This run uses the ASAP7 PDK with modified .lib files. The gates' delay, capacitance and power values were changed, so the results differ from those of the original ASAP7. The other PDK files (.lef, .gds, wire RC) are unchanged.

## config.mk

```make
export PLATFORM = asap7
export DESIGN_NAME = data_memory_sized
export DESIGN_NICKNAME = d
export VERILOG_FILES = /design/src/rtl/dmem_pkg.sv /design/src/rtl/dmem_rd_pipe.sv /design/src/rtl/data_memory_sized.sv
export SDC_FILE = /design/constraint.sdc
export NUM_CORES = 1
export LEC_CHECK = 0
export BUFFER_PORTS_ARGS = -buffer_cell BUFx2_ASAP7_75t_R
export CAP_MARGIN = 20
export CORE_MARGIN = 1
export CORE_UTILIZATION = 32
export CORNER = WC
export CTS_BUF_LIST = BUFx8_ASAP7_75t_R BUFx16f_ASAP7_75t_R
export DETAILED_ROUTE_END_ITERATION = 10
export SLEW_MARGIN = 20
export SYNTH_ARGS = -nofsm -noshare
export SYNTH_HDL_FRONTEND = slang
export SYNTH_SLANG_ARGS = --single-unit
export WC_NLDM_LIB_FILES = /design/modified/asap7sc7p5t_AO_RVT_SS_nldm_211120.lib /design/modified/asap7sc7p5t_INVBUF_RVT_SS_nldm_220122.lib /design/modified/asap7sc7p5t_OA_RVT_SS_nldm_211120.lib /design/modified/asap7sc7p5t_SIMPLE_RVT_SS_nldm_211120.lib /design/modified/asap7sc7p5t_SEQ_RVT_SS_nldm_220123.lib
```

## constraint.sdc

```tcl
# times in ps, capacitances in fF
create_clock -name clk -period 1365 [get_ports clk]
set_clock_uncertainty 15 [all_clocks]
set_input_delay 136.5 -clock clk [delete_from_list [all_inputs] [get_ports clk]]
set_output_delay 136.5 -clock clk [all_outputs]
set_load 5 [all_outputs]
```

## src/rtl/dmem_pkg.sv

```systemverilog
// Shared definitions for the sized data memory: access-size codes and
// helpers for byte strobes, load lane extraction/extension and alignment.
package dmem_pkg;

    typedef enum logic [2:0] {
        F3_B  = 3'b000,
        F3_H  = 3'b001,
        F3_W  = 3'b010,
        F3_D  = 3'b011,
        F3_BU = 3'b100,
        F3_HU = 3'b101,
        F3_WU = 3'b110
    } f3_e;

    // Write strobe for one word, one bit per byte lane,
    // shifted to the addressed lane.
    function automatic logic [7:0] byte_mask(
        input logic [2:0] f3,
        input logic [2:0] lane,
        input int         w
    );
        logic [7:0] m;
        case (f3)
            F3_B, F3_BU: m = 8'h01;
            F3_H, F3_HU: m = 8'h03;
            F3_W, F3_WU: m = 8'h0F;
            default:     m = 8'hFF;
        endcase
        m = m << lane;
        if (w == 32) m[7:4] = '0;
        return m;
    endfunction

    // Pick the addressed lanes out of a word and sign/zero extend.
    function automatic logic [63:0] load_extend(
        input logic [63:0] word,
        input logic [2:0]  f3,
        input logic [2:0]  lane,
        input int          w
    );
        logic [63:0] s;
        logic [63:0] r;
        s = word >> {lane, 3'b000};
        case (f3)
            F3_B:    r = {{56{s[7]}}, s[7:0]};
            F3_H:    r = {{48{s[15]}}, s[15:0]};
            F3_W:    r = {{32{s[31]}}, s[31:0]};
            F3_D:    r = s;
            F3_BU:   r = {56'd0, s[7:0]};
            F3_HU:   r = {48'd0, s[15:0]};
            F3_WU:   r = {32'd0, s[31:0]};
            default: r = '0;
        endcase
        if (w == 32) r[63:32] = '0;
        return r;
    endfunction

    // Natural alignment check; code 111 is treated as doubleword
    // but is rejected as illegal elsewhere anyway.
    function automatic logic is_misaligned(
        input logic [2:0] f3,
        input logic [2:0] addr
    );
        logic m;
        case (f3)
            F3_H, F3_HU: m = addr[0];
            F3_W, F3_WU: m = |addr[1:0];
            F3_B, F3_BU: m = 1'b0;
            default:     m = |addr;
        endcase
        return m;
    endfunction

endpackage

```

## src/rtl/dmem_rd_pipe.sv

```systemverilog
// LAT-deep shift register carrying {valid, fault, data} for load responses.
// Ports: clk, rst (sync, active high), in_* request side, out_* response side.
module dmem_rd_pipe #(
    parameter int LAT = 1,
    parameter int DW  = 32
) (
    input  logic          clk,
    input  logic          rst,
    input  logic          in_valid,
    input  logic          in_fault,
    input  logic [DW-1:0] in_data,
    output logic          out_valid,
    output logic          out_fault,
    output logic [DW-1:0] out_data
);

    logic [DW+1:0] sr [LAT];

    always_ff @(posedge clk) begin
        if (rst) begin
            for (int i = 0; i < LAT; i++) sr[i] <= '0;
        end else begin
            sr[0] <= {in_valid, in_fault, in_data};
            for (int i = 1; i < LAT; i++) sr[i] <= sr[i-1];
        end
    end

    assign {out_valid, out_fault, out_data} = sr[LAT-1];

endmodule

```

## src/rtl/data_memory_sized.sv

```systemverilog
// Byte-addressed data memory with RISC-V sized loads/stores and a
// configurable-latency load pipeline.
// Ports: clk, rst, address, MemWrite, MemRead, funct3, write_data in;
//        read_data, read_valid, fault out.
module data_memory_sized
    import dmem_pkg::*;
#(
    parameter int W      = 32,
    parameter int N      = 5,
    parameter int RD_LAT = 1
) (
    input  logic         clk,
    input  logic         rst,
    input  logic [W-1:0] address,
    input  logic         MemWrite,
    input  logic         MemRead,
    input  logic [2:0]   funct3,
    input  logic [W-1:0] write_data,
    output logic [W-1:0] read_data,
    output logic         read_valid,
    output logic         fault
);

    localparam int NB    = W / 8;
    localparam int LB    = $clog2(NB);
    localparam int DEPTH = (2 ** N) / NB;
    localparam int IW    = N - LB;
    localparam bit IS32  = (W == 32);

    logic [W-1:0]  mem [DEPTH];
    logic [IW-1:0] widx;
    logic [2:0]    lane;
    logic          f3_ill;
    logic          mis;
    logic          st_bad;
    logic          ld_bad;
    logic [NB-1:0] be;
    logic [W-1:0]  wdata_sh;
    logic [W-1:0]  ld_val;
    logic          st_fault_q;
    logic          p_fault;
    logic          unused_addr;

    assign widx = address[N-1:LB];
    assign lane = 3'(address[LB-1:0]);
    assign unused_addr = ^address[W-1:N];

    assign f3_ill = (funct3 == 3'b111)
                  | (IS32 & (funct3 == F3_D))
                  | (IS32 & (funct3 == F3_WU));
    assign mis = is_misaligned(funct3, address[2:0]);

    // Stores only accept the signed-size codes.
    assign st_bad = f3_ill | funct3[2] | mis;
    // A rejected store in the same cycle poisons the load too.
    assign ld_bad = f3_ill | mis | (MemWrite & st_bad);

    assign be       = NB'(byte_mask(funct3, lane, W));
    assign wdata_sh = write_data << {lane, 3'b000};
    assign ld_val   = W'(load_extend(64'(mem[widx]), funct3, lane, W));

    // Read is sampled before the write lands: read-before-write.
    always_ff @(posedge clk) begin
        if (rst) begin
            for (int i = 0; i < DEPTH; i++) mem[i] <= '0;
            st_fault_q <= 1'b0;
        end else begin
            if (MemWrite && !st_bad) begin
                for (int b = 0; b < NB; b++) begin
                    if (be[b]) mem[widx][8*b +: 8] <= wdata_sh[8*b +: 8];
                end
            end
            st_fault_q <= MemWrite & ~MemRead & st_bad;
        end
    end

    dmem_rd_pipe #(
        .LAT (RD_LAT),
        .DW  (W)
    ) u_pipe (
        .clk       (clk),
        .rst       (rst),
        .in_valid  (MemRead),
        .in_fault  (MemRead & ld_bad),
        .in_data   ((MemRead && !ld_bad) ? ld_val : '0),
        .out_valid (read_valid),
        .out_fault (p_fault),
        .out_data  (read_data)
    );

    assign fault = p_fault | st_fault_q;

endmodule

```

## asap7_excerpts/config.mk

```make
# Excerpt of asap7/config.mk
# A value set with ?= is a default, which the design's own settings replace.
export DONT_USE_CELLS          = *x1p*_ASAP7* *xp*_ASAP7*
export DONT_USE_CELLS          += SDF* ICG*
export IO_PLACER_H             ?= M4
export IO_PLACER_V             ?= M5
export PLACE_DENSITY ?= 0.60
export MIN_ROUTING_LAYER       ?= M2
export MIN_CLK_ROUTING_LAYER   ?= M4
export MAX_ROUTING_LAYER       ?= M7
```

## asap7_excerpts/tech.lef

```lef
# Excerpt of asap7/lef/asap7_tech_1x_201209.lef
LAYER M2
  TYPE ROUTING ;
  DIRECTION HORIZONTAL ;
  WIDTH 0.018 ;
  PITCH 0.045 0.036 ;
END M2
LAYER M3
  TYPE ROUTING ;
  DIRECTION VERTICAL ;
  PITCH 0.036 ;
  WIDTH 0.018 ;
END M3
LAYER M4
  TYPE ROUTING ;
  DIRECTION HORIZONTAL ;
  PITCH 0.048 ;
  WIDTH 0.024 ;
END M4
LAYER M5
  TYPE ROUTING ;
  DIRECTION VERTICAL ;
  PITCH 0.048 ;
  WIDTH 0.024 ;
END M5
LAYER M6
  TYPE ROUTING ;
  DIRECTION HORIZONTAL ;
  PITCH 0.064 ;
  WIDTH 0.032 ;
END M6
LAYER M7
  TYPE ROUTING ;
  DIRECTION VERTICAL ;
  PITCH 0.064 ;
  WIDTH 0.032 ;
  TYPE ROUTING ;
  DIRECTION VERTICAL ;
END M7
# Excerpt of asap7/lef/asap7sc7p5t_28_R_1x_220121a.lef
SITE asap7sc7p5t
  CLASS CORE ;
  SIZE 0.054 BY 0.270 ;
END asap7sc7p5t
```

## asap7_excerpts/setRC.tcl

```tcl
# Excerpt of asap7/setRC.tcl
# Resistance in kohm and capacitance in fF, per um of wire. Final timing uses extracted values instead.
set_layer_rc -layer M2 -resistance 4.62311E-02 -capacitance 1.84542E-01
set_layer_rc -layer M3 -resistance 3.63251E-02 -capacitance 1.53955E-01
set_layer_rc -layer M4 -resistance 2.03083E-02 -capacitance 1.89434E-01
set_layer_rc -layer M5 -resistance 1.93005E-02 -capacitance 1.71593E-01
set_layer_rc -layer M6 -resistance 1.18619E-02 -capacitance 1.76146E-01
set_layer_rc -layer M7 -resistance 1.25311E-02 -capacitance 1.47030E-01
set_wire_rc -signal -resistance 3.23151E-02 -capacitance 1.73323E-01
set_wire_rc -clock -resistance 5.13971E-02 -capacitance 1.44549E-01
```

## asap7_excerpts/modified/cells.lib

```liberty
/* modified .lib (not the original values) */
/* Excerpt of the modified library that the flow read. Cells: for some kinds of gate, the type with
   the most total area after synthesis of the first run. It also covers part of the worst setup path
   after layout of the first run. Some of that path's arcs have their delay table, with only the
   index points near the path's slews and loads. Of an arc's conditions, only those that set its
   delay on the path are kept. Further tables are examples, with their first few index points only.
   All files have the units and conditions of the first. Everything else is left out. */
/* /design/modified/asap7sc7p5t_AO_RVT_SS_nldm_211120.lib (modified) */
library (asap7sc7p5t_AO_RVT_SS_nldm_211120) {
  delay_model : table_lookup;
  capacitive_load_unit (1,ff);
  leakage_power_unit : "1pW";
  time_unit : "1ps";
  voltage_unit : "1V";
  input_threshold_pct_fall : 50;
  input_threshold_pct_rise : 50;
  nom_voltage : 0.63;
  output_threshold_pct_fall : 50;
  output_threshold_pct_rise : 50;
  slew_lower_threshold_pct_fall : 10;
  slew_lower_threshold_pct_rise : 10;
  slew_upper_threshold_pct_fall : 90;
  slew_upper_threshold_pct_rise : 90;
  lu_table_template (delay_template_7x7_x1) {
    variable_1 : input_net_transition;
    variable_2 : total_output_net_capacitance;
  }
  cell (AO21x1_ASAP7_75t_R) {
    area : 0.08748;
    leakage_power () {
      value : 2409.31;
    }
    pin (Y) {
      direction : output;
      function : "(A1 * A2) + (B)";
      max_capacitance : 46.08;
    }
    pin (A1) {
      direction : input;
      capacitance : 0.41675;
      rise_capacitance : 0.41675;
      fall_capacitance : 0.410719;
    }
    pin (A2) {
      direction : input;
      capacitance : 0.427884;
      rise_capacitance : 0.427691;
      fall_capacitance : 0.427884;
    }
    pin (B) {
      direction : input;
      capacitance : 0.428604;
      rise_capacitance : 0.425526;
      fall_capacitance : 0.428604;
    }
  }
  cell (AO32x1_ASAP7_75t_R) {
    area : 0.11664;
    pin (Y) {
      direction : output;
      function : "(A1 * A2 * A3) + (B1 * B2)";
      max_capacitance : 46.08;
      timing () {
        related_pin : "B1";
        timing_sense : positive_unate;
        timing_type : combinational;
        when : "(A1 * A2 * !A3 * B2)";
        cell_fall (delay_template_7x7_x1) {
          index_1 ("40, 80");
          index_2 ("11.52, 23.04, 46.08");
          values ( \
            "138.713, 209.278, 349.787", \
            "153.177, 223.766, 364.247" \
          );
        }
      }
    }
    pin (A1) {
      direction : input;
      capacitance : 0.378252;
      rise_capacitance : 0.375926;
      fall_capacitance : 0.378252;
    }
    pin (A2) {
      direction : input;
      capacitance : 0.310112;
      rise_capacitance : 0.310112;
      fall_capacitance : 0.307939;
    }
    pin (A3) {
      direction : input;
      capacitance : 0.349235;
      rise_capacitance : 0.349235;
      fall_capacitance : 0.346141;
    }
    pin (B1) {
      direction : input;
      capacitance : 0.336468;
      rise_capacitance : 0.336468;
      fall_capacitance : 0.336277;
    }
    pin (B2) {
      direction : input;
      capacitance : 0.302206;
      rise_capacitance : 0.302206;
      fall_capacitance : 0.298812;
    }
  }
}
/* /design/modified/asap7sc7p5t_INVBUF_RVT_SS_nldm_220122.lib (modified) */
library (asap7sc7p5t_INVBUF_RVT_SS_nldm_211120) {
  lu_table_template (delay_template_7x7_x1) {
    variable_1 : input_net_transition;
    variable_2 : total_output_net_capacitance;
  }
  power_lut_template (power_template_7x7_x1) {
    variable_1 : input_transition_time;
    variable_2 : total_output_net_capacitance;
  }
  cell (BUFx2_ASAP7_75t_R) {
    area : 0.0729;
    leakage_power () {
      value : 1923.62;
    }
    pin (Y) {
      direction : output;
      function : "A";
      max_capacitance : 92.16;
      timing () {
        related_pin : "A";
        timing_sense : positive_unate;
        timing_type : combinational;
        cell_fall (delay_template_7x7_x1) {
          index_1 ("5, 10");
          index_2 ("5.76, 11.52, 23.04");
          values ( \
            "42.2487, 57.4335, 86.9357", \
            "43.9795, 59.1797, 88.6804" \
          );
        }
      }
      internal_power () {
        related_pin : "A";
        rise_power (power_template_7x7_x1) {
          index_1 ("5, 10");
          index_2 ("1.44, 2.88, 5.76");
          values ( \
            "0.113655, 0.118832, 0.122883", \
            "0.112084, 0.117087, 0.121182" \
          );
        }
      }
    }
    pin (A) {
      direction : input;
      capacitance : 0.552085;
      rise_capacitance : 0.552085;
      fall_capacitance : 0.551949;
    }
  }
  cell (INVx1_ASAP7_75t_R) {
    area : 0.04374;
    leakage_power () {
      value : 1131.45;
    }
    pin (Y) {
      direction : output;
      function : "!A";
      max_capacitance : 46.08;
      timing () {
        related_pin : "A";
        timing_sense : negative_unate;
        timing_type : combinational;
        cell_rise (delay_template_7x7_x1) {
          index_1 ("5, 10");
          index_2 ("0.72, 1.44, 2.88");
          values ( \
            "6.65714, 9.79761, 15.9987", \
            "7.84269, 11.0048, 17.213" \
          );
        }
      }
    }
    pin (A) {
      direction : input;
      capacitance : 0.480376;
      rise_capacitance : 0.480376;
      fall_capacitance : 0.479833;
    }
  }
}
/* /design/modified/asap7sc7p5t_OA_RVT_SS_nldm_211120.lib (modified) */
library (asap7sc7p5t_OA_RVT_SS_nldm_211120) {
  lu_table_template (delay_template_7x7_x1) {
    variable_1 : input_net_transition;
    variable_2 : total_output_net_capacitance;
  }
  power_lut_template (power_template_7x7_x1) {
    variable_1 : input_transition_time;
    variable_2 : total_output_net_capacitance;
  }
  cell (OA211x2_ASAP7_75t_R) {
    area : 0.11664;
    pin (Y) {
      direction : output;
      function : "(A1 * B * C) + (A2 * B * C)";
      max_capacitance : 92.16;
      timing () {
        related_pin : "A1";
        timing_sense : positive_unate;
        timing_type : combinational;
        cell_fall (delay_template_7x7_x1) {
          index_1 ("10, 20, 40");
          index_2 ("1.44, 2.88, 5.76");
          values ( \
            "38.9726, 43.734, 51.3034", \
            "40.7364, 45.4925, 53.01", \
            "44.3712, 49.131, 56.6991" \
          );
        }
      }
    }
    pin (A1) {
      direction : input;
      capacitance : 0.529446;
      rise_capacitance : 0.526563;
      fall_capacitance : 0.529446;
    }
    pin (A2) {
      direction : input;
      capacitance : 0.563242;
      rise_capacitance : 0.563242;
      fall_capacitance : 0.562715;
    }
    pin (B) {
      direction : input;
      capacitance : 0.426982;
      rise_capacitance : 0.426982;
      fall_capacitance : 0.421124;
    }
    pin (C) {
      direction : input;
      capacitance : 0.438933;
      rise_capacitance : 0.438933;
      fall_capacitance : 0.430875;
    }
  }
  cell (OAI21x1_ASAP7_75t_R) {
    area : 0.11664;
    leakage_power () {
      value : 1871.03;
    }
    pin (Y) {
      direction : output;
      function : "(!A1 * !A2) + (!B)";
      max_capacitance : 46.08;
      internal_power () {
        related_pin : "B";
        when : "(!A1 * A2)";
        rise_power (power_template_7x7_x1) {
          index_1 ("5, 10");
          index_2 ("0.72, 1.44, 2.88");
          values ( \
            "0.2499, 0.253027, 0.255771", \
            "0.245459, 0.248579, 0.253002" \
          );
        }
      }
    }
    pin (A1) {
      direction : input;
      capacitance : 1.20304;
      rise_capacitance : 1.20304;
      fall_capacitance : 1.19162;
    }
    pin (A2) {
      direction : input;
      capacitance : 1.02301;
      rise_capacitance : 1.02301;
      fall_capacitance : 1.02082;
    }
    pin (B) {
      direction : input;
      capacitance : 1.36605;
      rise_capacitance : 1.36497;
      fall_capacitance : 1.36605;
    }
  }
}
/* /design/modified/asap7sc7p5t_SIMPLE_RVT_SS_nldm_211120.lib (modified) */
library (asap7sc7p5t_SIMPLE_RVT_SS_nldm_211120) {
  lu_table_template (delay_template_7x7_x1) {
    variable_1 : input_net_transition;
    variable_2 : total_output_net_capacitance;
  }
  cell (AND2x2_ASAP7_75t_R) {
    area : 0.08748;
    leakage_power () {
      value : 3613.54;
    }
    pin (Y) {
      direction : output;
      function : "(A * B)";
      max_capacitance : 92.16;
      timing () {
        related_pin : "A";
        timing_sense : positive_unate;
        timing_type : combinational;
        cell_rise (delay_template_7x7_x1) {
          index_1 ("5, 10, 20");
          index_2 ("1.44, 2.88, 5.76");
          values ( \
            "26.6317, 31.9717, 41.3769", \
            "27.9737, 33.3111, 42.7229", \
            "30.4392, 35.7599, 45.1688" \
          );
        }
      }
    }
    pin (A) {
      direction : input;
      capacitance : 0.429596;
      rise_capacitance : 0.429596;
      fall_capacitance : 0.419668;
    }
    pin (B) {
      direction : input;
      capacitance : 0.470772;
      rise_capacitance : 0.470292;
      fall_capacitance : 0.470772;
    }
  }
  cell (NAND2x1_ASAP7_75t_R) {
    area : 0.08748;
    leakage_power () {
      value : 1988.8;
    }
    pin (Y) {
      direction : output;
      function : "(!A) + (!B)";
      max_capacitance : 46.08;
      timing () {
        related_pin : "B";
        timing_sense : negative_unate;
        timing_type : combinational;
        cell_rise (delay_template_7x7_x1) {
          index_1 ("80, 160");
          index_2 ("5.76, 11.52");
          values ( \
            "71.3286, 107.348", \
            "97.2004, 137.553" \
          );
        }
      }
    }
    pin (A) {
      direction : input;
      capacitance : 0.767666;
      rise_capacitance : 0.767666;
      fall_capacitance : 0.740709;
    }
    pin (B) {
      direction : input;
      capacitance : 0.767289;
      rise_capacitance : 0.767212;
      fall_capacitance : 0.767289;
    }
  }
  cell (NOR2x1_ASAP7_75t_R) {
    area : 0.08748;
    leakage_power () {
      value : 1447.21;
    }
    pin (Y) {
      direction : output;
      function : "(!A * !B)";
      max_capacitance : 46.08;
      timing () {
        related_pin : "A";
        timing_sense : negative_unate;
        timing_type : combinational;
        cell_rise (delay_template_7x7_x1) {
          index_1 ("5, 10, 20");
          index_2 ("0.72, 1.44, 2.88");
          values ( \
            "13.6658, 18.2229, 27.2376", \
            "15.2653, 19.8562, 28.9079", \
            "18.0342, 22.6594, 31.7662" \
          );
        }
      }
    }
    pin (A) {
      direction : input;
      capacitance : 0.855587;
      rise_capacitance : 0.830914;
      fall_capacitance : 0.855587;
    }
    pin (B) {
      direction : input;
      capacitance : 0.869645;
      rise_capacitance : 0.869645;
      fall_capacitance : 0.868077;
    }
  }
  cell (OR3x1_ASAP7_75t_R) {
    area : 0.08748;
    leakage_power () {
      value : 1550.24;
    }
    pin (Y) {
      direction : output;
      function : "(A) + (B) + (C)";
      max_capacitance : 46.08;
    }
    pin (A) {
      direction : input;
      capacitance : 0.532704;
      rise_capacitance : 0.532704;
      fall_capacitance : 0.531986;
    }
    pin (B) {
      direction : input;
      capacitance : 0.495576;
      rise_capacitance : 0.48918;
      fall_capacitance : 0.495576;
    }
    pin (C) {
      direction : input;
      capacitance : 0.496081;
      rise_capacitance : 0.487415;
      fall_capacitance : 0.496081;
    }
  }
  cell (OR4x1_ASAP7_75t_R) {
    area : 0.10206;
    pin (Y) {
      direction : output;
      function : "(A) + (B) + (C) + (D)";
      max_capacitance : 46.08;
      timing () {
        related_pin : "D";
        timing_sense : positive_unate;
        timing_type : combinational;
        cell_fall (delay_template_7x7_x1) {
          index_1 ("10, 20");
          index_2 ("1.44, 2.88");
          values ( \
            "71.284, 82.493", \
            "73.2854, 84.491" \
          );
        }
      }
    }
    pin (A) {
      direction : input;
      capacitance : 0.537368;
      rise_capacitance : 0.537368;
      fall_capacitance : 0.534635;
    }
    pin (B) {
      direction : input;
      capacitance : 0.494584;
      rise_capacitance : 0.488377;
      fall_capacitance : 0.494584;
    }
    pin (C) {
      direction : input;
      capacitance : 0.490677;
      rise_capacitance : 0.483009;
      fall_capacitance : 0.490677;
    }
    pin (D) {
      direction : input;
      capacitance : 0.509198;
      rise_capacitance : 0.499832;
      fall_capacitance : 0.509198;
    }
  }
  cell (XNOR2x2_ASAP7_75t_R) {
    area : 0.16038;
    leakage_power () {
      value : 4985.54;
    }
    pin (Y) {
      direction : output;
      function : "(A * B) + (!A * !B)";
      max_capacitance : 92.16;
      timing () {
        related_pin : "A";
        timing_sense : positive_unate;
        timing_type : combinational;
        when : "B";
        cell_rise (delay_template_7x7_x1) {
          index_1 ("5, 10, 20");
          index_2 ("1.44, 2.88");
          values ( \
            "31.9036, 37.7915", \
            "33.2277, 39.1176", \
            "35.8372, 41.7163" \
          );
        }
      }
    }
    pin (A) {
      direction : input;
      capacitance : 0.929257;
      rise_capacitance : 0.928418;
      fall_capacitance : 0.929257;
    }
    pin (B) {
      direction : input;
      capacitance : 0.884555;
      rise_capacitance : 0.884555;
      fall_capacitance : 0.796857;
    }
  }
}
/* /design/modified/asap7sc7p5t_SEQ_RVT_SS_nldm_220123.lib (modified) */
library (asap7sc7p5t_SEQ_RVT_SS_nldm_220123) {
  lu_table_template (delay_template_7x7) {
    variable_1 : input_net_transition;
    variable_2 : total_output_net_capacitance;
  }
  power_lut_template (passive_power_template_7x1) {
    variable_1 : input_transition_time;
  }
  cell (DFFHQNx1_ASAP7_75t_R) {
    area : 0.2916;
    leakage_power () {
      value : 3494.55;
    }
    pin (QN) {
      direction : output;
      function : "IQN";
      max_capacitance : 46.08;
      timing () {
        related_pin : "CLK";
        timing_sense : non_unate;
        timing_type : rising_edge;
        cell_rise (delay_template_7x7) {
          index_1 ("5, 10");
          index_2 ("0.72, 1.44, 2.88");
          values ( \
            "64.7599, 71.9426, 83.704", \
            "66.4585, 73.6363, 85.4032" \
          );
        }
      }
    }
    pin (CLK) {
      direction : input;
      capacitance : 0.544898;
      rise_capacitance : 0.544812;
      fall_capacitance : 0.544898;
      internal_power () {
        when : "(!D * !QN)";
        fall_power (passive_power_template_7x1) {
          index_1 ("5, 10, 20");
          values ( \
            "0.419711, 0.417755, 0.413945" \
          );
        }
      }
    }
    pin (D) {
      direction : input;
      capacitance : 0.640166;
      rise_capacitance : 0.640166;
      fall_capacitance : 0.632762;
    }
    ff (IQN,IQNN) {
      clocked_on : "CLK";
      next_state : "!D";
    }
  }
}
```

The following results are with the modified .lib, not the original.
* Cells and area after synthesis of the first run, for the excerpt's cell types *
cells by type
  cell                           number  area (µm²)
  DFFHQNx1                       291     84.856
  OAI21x1                        265     30.910
  BUFx2                          154     11.227
  OR3x1                          104     9.098
  AND2x2                         95      8.311
  AO21x1                         71      6.211
  OA211x2                        40      4.666
  NAND2x1                        45      3.937
  NOR2x1                         29      2.537
  INVx1                          54      2.362
  OR4x1                          16      1.633
  AO32x1                         8       0.933
  XNOR2x2                        1       0.160
  types not in the excerpt (27)  426     47.647
  all cells                      1599    214.486

* Worst setup path after layout of the first run, arc by arc *
With extracted wires. A load is pins plus wire; the timer also models wire resistance, so a delay can differ from the table's value at that load.

launch
  kind = in2reg
  input arrival = 136.5 ps

arcs
  cell     timing arc  edge in and out  wire delay to the input (ps)  slew at the input (ps)  fanout  output load (fF)  cell delay (ps)  output arrival (ps)
  BUFx2    A->Y        fall->fall       0.1                           0.2                     24      19.84             72.1             208.6
  BUFx3    A->Y        fall->fall       6.0                           123.5                   35      30.59             108.2            322.8
  NAND2x1  B->Y        fall->rise       1.3                           125.9                   6       7.96              100.3            424.5
  BUFx2    A->Y        rise->rise       0.6                           146.0                   8       8.95              86.8             511.8
  OAI22x1  A1->Y       rise->fall       3.9                           80.3                    3       2.29              32.6             548.3
  OA211x2  A1->Y       fall->fall       0.4                           37.0                    1       0.76              41.6             590.3
  OR4x1    D->Y        fall->fall       0.1                           19.6                    3       2.42              80.6             671.0
  AO32x1   B1->Y       fall->fall       0.5                           45.6                    17      11.54             139.3            810.7
  AO22x2   A2->Y       fall->fall       0.8                           164.9                   1       0.79              82.6             894.1

at the end point
  arrival = 894.2 ps
  data required time = 1472.6 ps
  slack = 578.4 ps

The following results are with the modified .lib, not the original.
==> results of run 1 <==
[cell usage in the layout (no fill, tap or decap), types with 2 or more instances in the layout]
cell / n
AND3x1: 12
OAI22x1: 18
AO221x1: 2
OR4x1: 16
OA222x2: 8
AND5x1: 2
OR3x1: 104
AND2x4: 2
AO32x1: 8
AO22x1: 8
BUFx4f: 3
NAND2x1: 45
OA21x2: 224
BUFx16f: 16
INVx6: 2
BUFx3: 4
AND4x1: 2
BUFx8: 4
AOI22x1: 3
OAI21x1: 265
AO33x2: 4
OA22x2: 31
BUFx5: 2
OR2x2: 38
INVx2: 2
AOI211x1: 2
OA211x2: 40
OA33x2: 8
AND2x2: 95
AO21x1: 71
AO222x2: 2
INVx1: 56
DFFHQNx1: 291
BUFx2: 102
NOR2x1: 29
INVx5: 4
AOI21x1: 16
[cells by family after synthesis]
kind of cell           count (synthesis)  synth area share [%]
flip-flops                           291                 39.56
XOR/XNOR                               1               0.07477
AO/OA/AOI/OAI                        713                 37.61
buffers and inverters                247                 8.327
AND/OR/NAND/NOR                      347                 14.42
[power by group through the flow]
| stage | logic, mW | registers (mW) | clock network [mW] |
|---|---|---|---|
| 3_3_place_gp | 0.0473 | 0.196 | 0 |
| 6_report | 0.0486 | 0.189 | 0.140 |
| 5_1_grt | 0.0500 | 0.189 | 0.147 |
| 4_1_cts | 0.0477 | 0.189 | 0.141 |
| 3_5_place_dp | 0.0476 | 0.196 | 0 |
| 2_1_floorplan | 0.0397 | 0.195 | 0 |
[critical path: cells and delay by family]
kind | cells | cell delay [ps]
AOI/OAI and AO/OA | 4 | 296
buffers and inverters | 3 | 267
and+or+nand+nor | 2 | 181
[cell usage after synthesis (12+ instances only)]
cell type,n
DFFHQNx1,291
OR4x1,16
OA211x2,40
OAI21x1,265
OR2x2,38
AO21x1,71
OAI22x1,18
INVx1,54
NAND2x1,45
OA21x2,224
AOI21x1,16
OR3x1,104
AND2x2,95
NOR2x1,29
OA22x2,31
AND3x1,12
BUFx3,14
BUFx4f,15
BUFx2,154
[final cells by class]
class,count,share of cell area (%)
Clock inverter,10,0.3946
Inverter,56,1.124
Tap cell,238,3.130
Sequential cell,291,38.27
Multi-Input combinational cell,1061,50.41
Timing Repair Buffer,114,4.117
Clock buffer,19,2.551
[sequential cells by signal, indices dropped and copies added, names as in the netlist]
signal      count
mem           256
u_pipe.sr      34
st_fault_q      1
[through the flow]
step / utilization (%) / hold WS [ps]
detailed placement: 32.44 / 71.66
floorplan: - / 69.45
finish: 33.49 / 30.29
global route: 33.49 / 24.65
CTS: 33.42 / 28.19
global placement: 32.36 / 71.47
[routing by layer]
metal | share of wire [%] | GRT usage (%)
M6 | 0 | 0
M7 | 0 | 0
M5 | 1.5 | 0.8806
M4 | 11 | 2.565
M3 | 46 | 16.24
M2 | 42 | 22.32
[worst max-delay path by stage]
stage | startpoint | endpoint | slack (ps) | cells after the start
final | address[4] | u_pipe.sr[0][15] | 578 | 9
after CTS | address[4] | u_pipe.sr[0][15] | 589 | 9
after detailed placement | address[4] | u_pipe.sr[0][15] | 453 | 9
after floorplan | address[1] | mem[1][30] | 746 | 11
after global routing | address[4] | u_pipe.sr[0][15] | 561 | 9
after global placement | address[4] | u_pipe.sr[0][15] | 456 | 9
==> summary.md, run 1 <==
| Metric | Value |
|---|---|
| Status | complete, no violations |
| Reg area | 84.86 sq um |
| Reg clk slew, reported paths | 29 ps |
| Root Driver | BUFx8 |
| P&R area growth vs syn | 3.372% |
| Worst-margin pin slew | approximately 250 ps |
| FF+latch count, synth | roughly 290 |
| Worst Reg-to-Reg Cells | 7 |
| Max Cap Violations | 0 |
| Post-synth ARST share | 0% |
| Slowest cell on the critical path | AO32x1 |
| Comb pwr share | 12.9% |
| Leading area contributor after synthesis | DFFHQNx1 |
| Initial Utilization | between 30% and 40% |
| Final std cells w/o fill | 1789 |
| Vias per cell | 8.484 |
| Vias in the first global route | ~13000 |
| Synth Area per Inst | between 0.1 and 0.15 sq um |
| Crit-path most repeated cell | BUFx2 |
| All-layer global routing usage | roughly 8.6% |
| Static Leak | 3484 nW |
| Critical path endpoint category | flop |
| Synthesized netlist cell count | 1599 |
| # hold bufs at CTS | 0 |
| Synthesized area | 214.5 sq um |
| Internal Power | 0.2626 mW |
| Final min period | 786.6 ps |
| Die height | between 20 and 30 um |
| Drt total wl | approximately 5.7 mm |
| Power per cell area | 1703 nW/um^2 |
| Final worst slack | 578.4 ps |
| Die Span X | 27.89 um |
| DR WL/cell | between 3 and 4 um |
| Wire length on M2 | around 2.4 mm |
| Share of cells above drive strength 1 | 38.56% |
| Drc violations | 0 |
| Non-Filler Cell Area, Final | between 200 and 250 sq um |
| Die area | 777.8 sq um |
| TritonCTS buffer count | 18 |
| Port buffer count | 77 |
| Total gr overflow | 0 |
| # fillers | 3068 |
| Crit path DAT | 894 ps |
| F_max | 1.271 GHz |
| Global-route wire length before repair | 8.232 mm |
| H-Tree Depth | 1 |
| Clock Power Share | 37.1% |
| Worst setup SP type | input pin |
| Critical Path Fanout Max | 35 |
| Slew headroom | approximately a fifth |
| Critical path class | input pin to flop |
| Final critical-path share of the clock period | between 50 and 60% |
| CP max stage delay | 139 ps |
| Initial DRC count | approximately 470 |
| Routability cong. | 0.5797 |
| Sw Ratio | 29.53% |
| Clock buffer depth | 3 |
| # Post-CTS Setup Buffers | 0 |
| Number of library cell types mapped by synthesis | 40 |
| Area of the multi-input gates | approximately 110 sq um |
| Post-synth top area share | between 30% and 40% |
| Flop pwr share | 50.0% |
| Final hold viol count | 0 |
| Worst VDD drop | 0.8044 mV |
| Vias | ~15000 |
| Nets | 1613 |
| FP Rows | 95 |
| Routed length on M4 | 604 um |
| Crit Reg-Reg Endpoint | u_pipe.sr[0][15] |
| Largest cells by area after synthesis | DFFHQNx1 (40%), OAI21x1 (14%), OA21x2 (11%), BUFx2 (5.2%), OR3x1 (4.2%) |
| Place WS | 453.1 ps |
| Diode count | 0 |
| Core box area | 662.1 sq um |
| Post-synthesis sequential area ratio | 39.56% |
| Worst r2r src | mem[2][7] |
| Ys flop type | DFFHQNx1 |
| Slew Limit Fails | 0 |
| Setup Total Neg Slack | 0 ps |
| Worst Path Required | 1473 ps |
| Sink Count | between 200 and 300 |
| Final HPWL DP | 3.956 mm |
| Setup-failing EPs final | 0 |
| WHS Endpoint | u_pipe.sr[0][33] |
| Worst hold start | MemRead |
| Largest net degree at the start of global routing | 83 |
| Pwr Total | between 0.3 and 0.4 mW |
| Post_cts resized | 0 |
| Routed length on M3 | 2.590 mm |
| Syn_nets | ~1700 |
| DP Cell Count | approximately 1800 |
| Yosys warning count | 1 |
| WHS Path Cells | 2 |
| Placed cell area | 214.7 sq um |
| DRT Pass-1 Iters | 5 |
| Unrepaired setup endpoints after global routing | no |
| Flop-to-flop setup slack | between 700 and 800 ps |
| Sw Pwr | 0.1115 mW |
| Clk Latency, worst-skew pair | 137 ps |
| ANT nets after route | 0 |
| Cell Chain, Critical Path | BUFx2, BUFx3, NAND2x1, BUFx2, OAI22x1, OA211x2, OR4x1, AO32x1, AO22x2 |
| Hold crit path type | input pin to flop |
| CTS tree | built |
| IO Pins | 105 |
(Power assumes the default switching activity.)
==> run 2, diff against run 1 <==
- clock period: 1365 -> 719 ps (I/O delays scaled with it)
The following results are with the modified .lib, not the original.
==> run 2 against run 1 <==
Non-clock buffer count up 42. Sequential power rose by 89%. Global-route usage increased by 0.051 points. Final cell count up 2.5%. Combinational power is 92% higher. Highest routed layer unchanged.
==> summary.md, run 2 (synthesis results as in run 1) <==
| Metric | Value |
|---|---|
| Status | complete, no violations (unchanged) |
| Diode count | 0 (unchanged) |
| F_max | 1.852 GHz |
| DRT Pass-1 Iters | 4 (was 5) |
| Global-route wire length before repair | 8.243 mm (was 8.232 mm) |
| Final HPWL DP | 4.088 mm (was 3.956 mm) |
| Commonest non-fill, non-tap cell in the layout | DFFHQNx1 (unchanged) |
| Largest register FFs | 256 (unchanged) |
| Sink Count | 291 (unchanged) |
| Worst VDD drop | 1.448 mV (was 0.8044 mV) |
| Die height | 27.89 um (unchanged) |
| Die Span X | 27.89 um (unchanged) |
| Critical path buffers and inverters | 3 (unchanged) |
| Hold crit path type | input pin to flop (unchanged) |
| Hold slack | 4.921 ps (was 30.29 ps) |
| Share of cells above drive strength 1 | 40.35% (was 38.56%) |
| Reg clk slew, reported paths | 32 ps (was 29 ps) |
| CTS tree | built (unchanged) |
| Vias | 15346 (was 15177) |
| Largest regs | mem: 256 flops, u_pipe.sr: 34 flops, st_fault_q: 1 flops (unchanged) |
| Worst Path Required | 828 ps (was 1473 ps) |
| Final critical-path share of the clock period | 75.12% |
| Final hold viol count | 0 (unchanged) |
| Largest net degree at the start of global routing | 110 (was 83) |
| Critical path class | input pin to flop (unchanged) |
| FP Rows | 95 (unchanged) |
| Place WS | 54.43 ps (was 453.1 ps) |
| Initial DRC count | 303 (was 466) |
| Crit path DAT | 649 ps (was 894 ps) |
| Slew Limit Fails | 0 (unchanged) |
| Sw Pwr | 0.2194 mW (was 0.1115 mW) |
| Power per cell area | 3203 nW/um^2 (was 1703 nW/um^2) |
| Critical path endpoint category | flop (unchanged) |
| Final min period | about 540 ps |
| Internal Power | 0.5039 mW (was 0.2626 mW) |
| Clock buffer depth | 3 (unchanged) |
| Initial Utilization | 32.40% (unchanged) |
| Flop pwr share | 49.2% (was 50.0%) |
| Slowest cell on the critical path | AO33x2 (was AO32x1) |
| Vias in the first global route | 13083 (was 13110) |
| Max Cap Violations | 0 (unchanged) |
| Worst setup SP type | input pin (unchanged) |
| CP max stage delay | 84 ps (was 139 ps) |
| Die area | 777.8 sq um (unchanged) |
| Comb pwr share | 12.8% (was 12.9%) |
| Cell Chain, Critical Path | BUFx2, INVx1, AND2x2, AO33x2, OA211x2, OR4x1, AO32x1, BUFx2, OA21x2 (was BUFx2, BUFx3, NAND2x1, BUFx2, OAI22x1, OA211x2, OR4x1, AO32x1, AO22x2) |
| Clk Latency, worst-skew pair | 139 ps (was 137 ps) |
| ANT nets after route | 0 (unchanged) |
| Sw Ratio | 30.19% (was 29.53%) |
| Core box area | 662.1 sq um (unchanged) |
| Total gr overflow | 0 (unchanged) |
| Crit path max-delay family | compound AO/OA/AOI/OAI gates (unchanged) |
| H-Tree Depth | 1 (unchanged) |
| Drt total wl | 5.721 mm (was 5.684 mm) |
| Root Driver | BUFx8 (unchanged) |
| Worst-margin pin slew | 211.1 ps (was 251.7 ps) |
| Static Leak | 3567 nW (was 3484 nW) |
| Nets | 1655 (was 1613) |
| Setup Total Neg Slack | 0 ps (unchanged) |
| P&R area growth vs syn | 5.826% (was 3.372%) |
| Crit-path most repeated cell | BUFx2 (unchanged) |
| Drc violations | 0 (unchanged) |
| Final worst slack | 178.9 ps (was 578.4 ps) |
| Unrepaired setup endpoints after global routing | no (unchanged) |
| # hold bufs at CTS | 15 (was 0) |
| Post_cts resized | 0 (unchanged) |
| Flop-to-flop setup slack | 202 ps (was 781 ps) |
| DR WL/cell | 3.119 um (was 3.177 um) |
| Routability cong. | 0.5791 (was 0.5797) |
| Clock Power Share | 38.0% (was 37.1%) |
| Critical Path Fanout Max | 20 (was 35) |
| Pwr Total | 0.7269 mW (was 0.3775 mW) |
| Most frequent cells in the layout | DFFHQNx1 (291), OAI21x1 (265), OA21x2 (224), BUFx2 (136), OR3x1 (104) (was DFFHQNx1 (291), OAI21x1 (265), OA21x2 (224), OR3x1 (104), BUFx2 (102)) |
| TritonCTS buffer count | 18 (unchanged) |
| All-layer global routing usage | 8.656% (was 8.605%) |
| # fillers | 3001 (was 3068) |
| Reg area | 84.86 sq um (unchanged) |
| Area of the multi-input gates | 111.8 sq um (unchanged) |
| Slew headroom | 34.04% (was 21.33%) |
| Vias per cell | 8.368 (was 8.484) |
| # Post-CTS Setup Buffers | 0 (unchanged) |
| IO Pins | 105 (unchanged) |
| Setup-failing EPs final | 0 (unchanged) |
| Largest Register | mem (unchanged) |
| Port buffer count | 77 (unchanged) |
## run 2: cell types whose count changed in the layout (fill, tap and decap cells not counted), moves of 2 or more
cell          before  now
BUFx2            102  136
BUFx3              4    8
BUFx4f             3    0
BUFx6f             1    5
CKINVDCx6p67       0    3
INVx4              1    3
INVx5              4    2
## run 2: per-stage QoR
step,utilization (%),cell area (sq um),instances
global placement,32.70,216.5,1781
CTS,34.11,225.8,1830
floorplan,-,214.5,1599
detailed placement,32.76,216.9,1783
finish,34.28,227.0,1834
global route,34.28,227.0,1834
## run 2: worst paths after layout
check                 from               end  cells after the start
max             address[4]  u_pipe.sr[0][31]                      9
min          write_data[7]         mem[2][7]                      3
max reg2reg      mem[2][7]  u_pipe.sr[0][26]                      8
min reg2reg     mem[2][28]        mem[2][28]                      2
## run 2: power by group through the flow
stage	Sequential [mW]	Combinational [mW]	Clock (mW)
after global placement	0.370	0.0891	0
after CTS	0.358	0.0910	0.278
after floorplan	0.370	0.0730	0
after global routing	0.357	0.0961	0.289
after detailed placement	0.370	0.0898	0
final	0.358	0.0932	0.276
## run 2: per-layer routing
layer | part of all wire (%) | wire (um) | global-route usage (%)
M2 | 41 | 2318 | 21.46
M3 | 47 | 2691 | 16.98
M4 | 11 | 626 | 2.835
M5 | 1.5 | 84 | 0.8599
M6 | 0 | 0 | 0
M7 | 0 | 0 | 0
## run 2: tightest hold or removal path, stage by stage
cell and delay (ps):
BUFx2 27, BUFx2 48, OA21x2 34
## run 2: layout make-up
| class | count | area share, % |
|---|---|---|
| flip-flops and latches | 291 | 37.38 |
| repair buffers | 156 | 5.768 |
| multi-input cells | 1061 | 49.24 |
| well taps | 238 | 3.058 |
| clock buffers | 19 | 2.492 |
| clock inverters | 13 | 0.9571 |
| inverters | 56 | 1.098 |
==> run 3, diff against run 2 <==
- ABC_AREA: unset -> 1
- clock period: 719 -> 485 ps (I/O delays scaled with it)
The following results are with the modified .lib, not the original.
==> run 3 against run 2 <==
Flip-flop and latch count stayed put. Cell area up 15%. Synthesized area is 12% higher. First-iteration DRC count shrank 1.7%. Die area increased by 11%. Total power grew 46%. Critical path depth increased by 1. Register-to-register slack got worse by 120 ps. Via count up 3.4%. Clock power up 42%.
==> summary.md, run 3 <==
| Metric | Value |
|---|---|
| Clock buffer depth | 3 (unchanged) |
| Setup-failing EPs final | 0 (unchanged) |
| P&R area growth vs syn | 9.120% (was 5.826%) |
| Hold slack | 4.303 ps (was 4.921 ps) |
| H-Tree Depth | 1 (unchanged) |
| Worst-margin pin slew | 221.7 ps (was 211.1 ps) |
| CTS tree | built (unchanged) |
| Flop pwr share | 49.5% (was 49.2%) |
| FF+latch count, synth | 291 (unchanged) |
| Post-synthesis sequential area ratio | 35.38% (was 39.56%) |
| Most frequent cell after synthesis | OAI21x1 (was DFFHQNx1) |
| Slowest cell on the critical path | DFFHQNx1 (was AO33x2) |
| Leading area contributor after synthesis | DFFHQNx1 (unchanged) |
| Final std cells w/o fill | 2066 (was 1834) |
| # Post-CTS Setup Buffers | 0 (unchanged) |
| Post-synthesis compound-gate area fraction | 29.45% (was 37.61%) |
| Placed cell area | 253.9 sq um (was 216.9 sq um) |
| Clock Power Share | 36.9% (was 38.0%) |
| Simple-gate portion of the synthesized area | 27.63% (was 14.42%) |
| Slew headroom | 30.73% (was 34.04%) |
| FP Rows | 101 (was 95) |
| Comb pwr share | 13.7% (was 12.8%) |
| Status | complete, no violations (unchanged) |
| Final min period | around 400 ps |
| Drc violations | 0 (unchanged) |
| Worst Reg-to-Reg Cells | 10 (was 8) |
| Synthesized netlist cell count | 1686 (was 1599) |
| Post-synth top area share | 35.38% (was 39.56%) |
| Clk Latency, worst-skew pair | 139 ps (about the same) |
| IO Pins | 105 (unchanged) |
| Critical path endpoint category | flop (unchanged) |
| Place WS | -3.751 ps (was 54.43 ps) |
| Diode count | 0 (unchanged) |
| Die area | 862.9 sq um (was 777.8 sq um) |
| Largest regs | mem: 256 flops, u_pipe.sr: 34 flops, st_fault_q: 1 flops (unchanged) |
| Setup Total Neg Slack | 0 ps (unchanged) |
| Commonest non-fill, non-tap cell in the layout | OAI21x1 (was DFFHQNx1) |
| Largest Register | mem (unchanged) |
| Core box area | 745.1 sq um (was 662.1 sq um) |
| Crit path DAT | 499 ps (was 649 ps) |
| Max Cap Violations | 0 (unchanged) |
| TritonCTS buffer count | 18 (unchanged) |
| Total gr overflow | 0 (unchanged) |
| Number of library cell types mapped by synthesis | 34 (was 40) |
| Global-route wire length before repair | 8.848 mm (was 8.243 mm) |
| Unrepaired setup endpoints after global routing | no (unchanged) |
| Root Driver | BUFx8 (unchanged) |
| Sink Count | 291 (unchanged) |
| Most common library cells after synthesis | OAI21x1 (362), DFFHQNx1 (291), NOR2x1 (217), NAND3x1 (203), BUFx2 (97) (was DFFHQNx1 (291), OAI21x1 (265), OA21x2 (224), BUFx2 (154), OR3x1 (104)) |
| Synth Area per Inst | 0.1422 sq um (was 0.1341 sq um) |
| Ys flop type | DFFHQNx1 (unchanged) |
| Worst setup SP type | flop (was input pin) |
| Sw Pwr | 0.3322 mW (was 0.2194 mW) |
| Post_cts resized | 0 (unchanged) |
| Reg clk slew, reported paths | 28 ps (was 32 ps) |
| WHS Path Cells | 4 (was 3) |
| ANT nets after route | 0 (unchanged) |
| Share of cells above drive strength 1 | 20.35% (was 40.35%) |
| Worst Path Required | 582 ps (was 828 ps) |
| DRT Pass-1 Iters | 4 (unchanged) |
| Vias | 15871 (was 15346) |
| Synthesized area | 239.8 sq um (was 214.5 sq um) |
| Final critical-path share of the clock period | 82.87% |
| Largest cells by area after synthesis | DFFHQNx1 (35%), OAI21x1 (18%), NAND3x1 (14%), NOR2x1 (7.9%), OAI22x1 (4.7%) (was DFFHQNx1 (40%), OAI21x1 (14%), OA21x2 (11%), BUFx2 (5.2%), OR3x1 (4.2%)) |
| # fillers | 3447 (was 3001) |
| Sw Ratio | 31.27% (was 30.19%) |
| Largest net degree at the start of global routing | 37 (was 110) |
| Final HPWL DP | 4.594 mm (was 4.088 mm) |
| Die Span X | 29.38 um (was 27.89 um) |
| DR WL/cell | 2.920 um (was 3.119 um) |
| Worst VDD drop | 4.007 mV (was 1.448 mV) |
| Internal Power | 0.7267 mW (was 0.5039 mW) |
| Power per cell area | 4060 nW/um^2 (was 3203 nW/um^2) |
| Largest family of logic cells by synthesized area | compound AO/OA/AOI/OAI gates (unchanged) |
| Initial Utilization | 32.18% (was 32.40%) |
| Final hold viol count | 0 (unchanged) |
| Nets | 1872 (was 1655) |
| F_max | 2.488 GHz |
| Slew Limit Fails | 0 (unchanged) |
| Hold crit path type | input pin to flop (unchanged) |
| Vias per cell | 7.682 (was 8.368) |
| Vias in the first global route | 14348 (was 13083) |
| Most frequent cells in the layout | OAI21x1 (362), DFFHQNx1 (291), NOR2x1 (217), NAND3x1 (203), BUFx2 (164) (was DFFHQNx1 (291), OAI21x1 (265), OA21x2 (224), BUFx2 (136), OR3x1 (104)) |
| Final worst slack | 83.08 ps (was 178.9 ps) |
| WP depth | 10 (was 9) |
| # hold bufs at CTS | 14 (was 15) |
| Critical Path Fanout Max | 9 (was 20) |
| Cell Chain, Critical Path | NAND2x1, NAND3x1, NAND2x1, NOR2x1, OAI21x1, NAND3x1, NAND2x2, BUFx6f, OAI21x1, INVx1 (was BUFx2, INVx1, AND2x2, AO33x2, OA211x2, OR4x1, AO32x1, BUFx2, OA21x2) |
| DP Cell Count | 2020 (was 1783) |
| Yosys warning count | 1 (unchanged) |
| CP max stage delay | 86 ps (was 84 ps) |
| Initial DRC count | 298 (was 303) |
| Die height | 29.38 um (was 27.89 um) |
| Fin util | 35.12% (was 34.28%) |
| Syn_nets | 1757 (was 1670) |
| Drt total wl | 6.033 mm (was 5.721 mm) |
| Port buffer count | 77 (unchanged) |
| Static Leak | 3623 nW (was 3567 nW) |
| Crit path max-delay family | simple AND/OR/NAND/NOR gates (was compound AO/OA/AOI/OAI gates) |
| Adder-Cell Fraction of Synth Area | 0% (unchanged) |
| Pwr Total | 1.062 mW (was 0.7269 mW) |
| Post-synth ARST share | 0% (unchanged) |
| Largest register FFs | 256 (unchanged) |
| Xor and xnor fraction of the mapped netlist area | 0% (was 0.07477%) |
| All-layer global routing usage | 8.350% (was 8.656%) |
| Critical path class | flop to flop (was input pin to flop) |
| Routability cong. | 0.5931 (was 0.5791) |
| Non-Filler Cell Area, Final | 261.7 sq um (was 227.0 sq um) |
| Critical path buffers and inverters | 2 (was 3) |
==> run 3: changes by cell type after synthesis, sizes merged, moves of 75 or more <==
cell,before,now
AND2,97,22
NAND3,1,208
NOR2,29,220
OA21,224,33
OR3,104,2
OAI21,265,362
==> run 3: routing by layer <==
layer	wire, um	GRT usage [%]	vias to the layer above
M7	0	0	-
M3	2991	17.32	755
M1	-	-	5975
M5	148	1.644	0
M6	0	0	0
M4	467	1.606	89
M2	2426	19.87	9052
==> run 3: power by group through the flow <==
stage / Combinational (mW) / Clock [mW] / Sequential, mW
finish: 0.145 / 0.392 / 0.525
floorplan: 0.108 / 0 / 0.544
CTS: 0.145 / 0.396 / 0.526
global route: 0.150 / 0.412 / 0.525
detailed placement: 0.144 / 0 / 0.544
global placement: 0.143 / 0 / 0.544
==> run 3: final timing paths <==
path	slack [ps]	startpoint	to
max	83	mem[0][31]	u_pipe.sr[0][17]
min	4	write_data[7]	mem[5][7]
max reg2reg	83	mem[0][31]	u_pipe.sr[0][17]
min reg2reg	56	mem[4][3]	mem[4][3]
==> run 3: tightest hold or removal path, stage by stage <==
cell and delay, ps:
BUFx2 32, BUFx2 53, NAND3x1 32, OAI21x1 11
==> run 3: kinds of logic (layout without fill, tap and decap cells) <==
logic type      Yosys count  count (layout)
flops                   291             291
simple gates            560             560
compound gates          597             597
buf+inv                 238             365
==> run 3: final cells by class <==
type	count	area (sq um)	area share (%)
Clock buffer	19	5.657	2.162
Timing Repair Buffer	241	21.53	8.229
Sequential cell	291	84.86	32.43
Inverter	92	4.301	1.644
Multi-Input combinational cell	1157	136.9	52.31
Tap cell	253	7.377	2.819
Clock inverter	13	1.064	0.4067
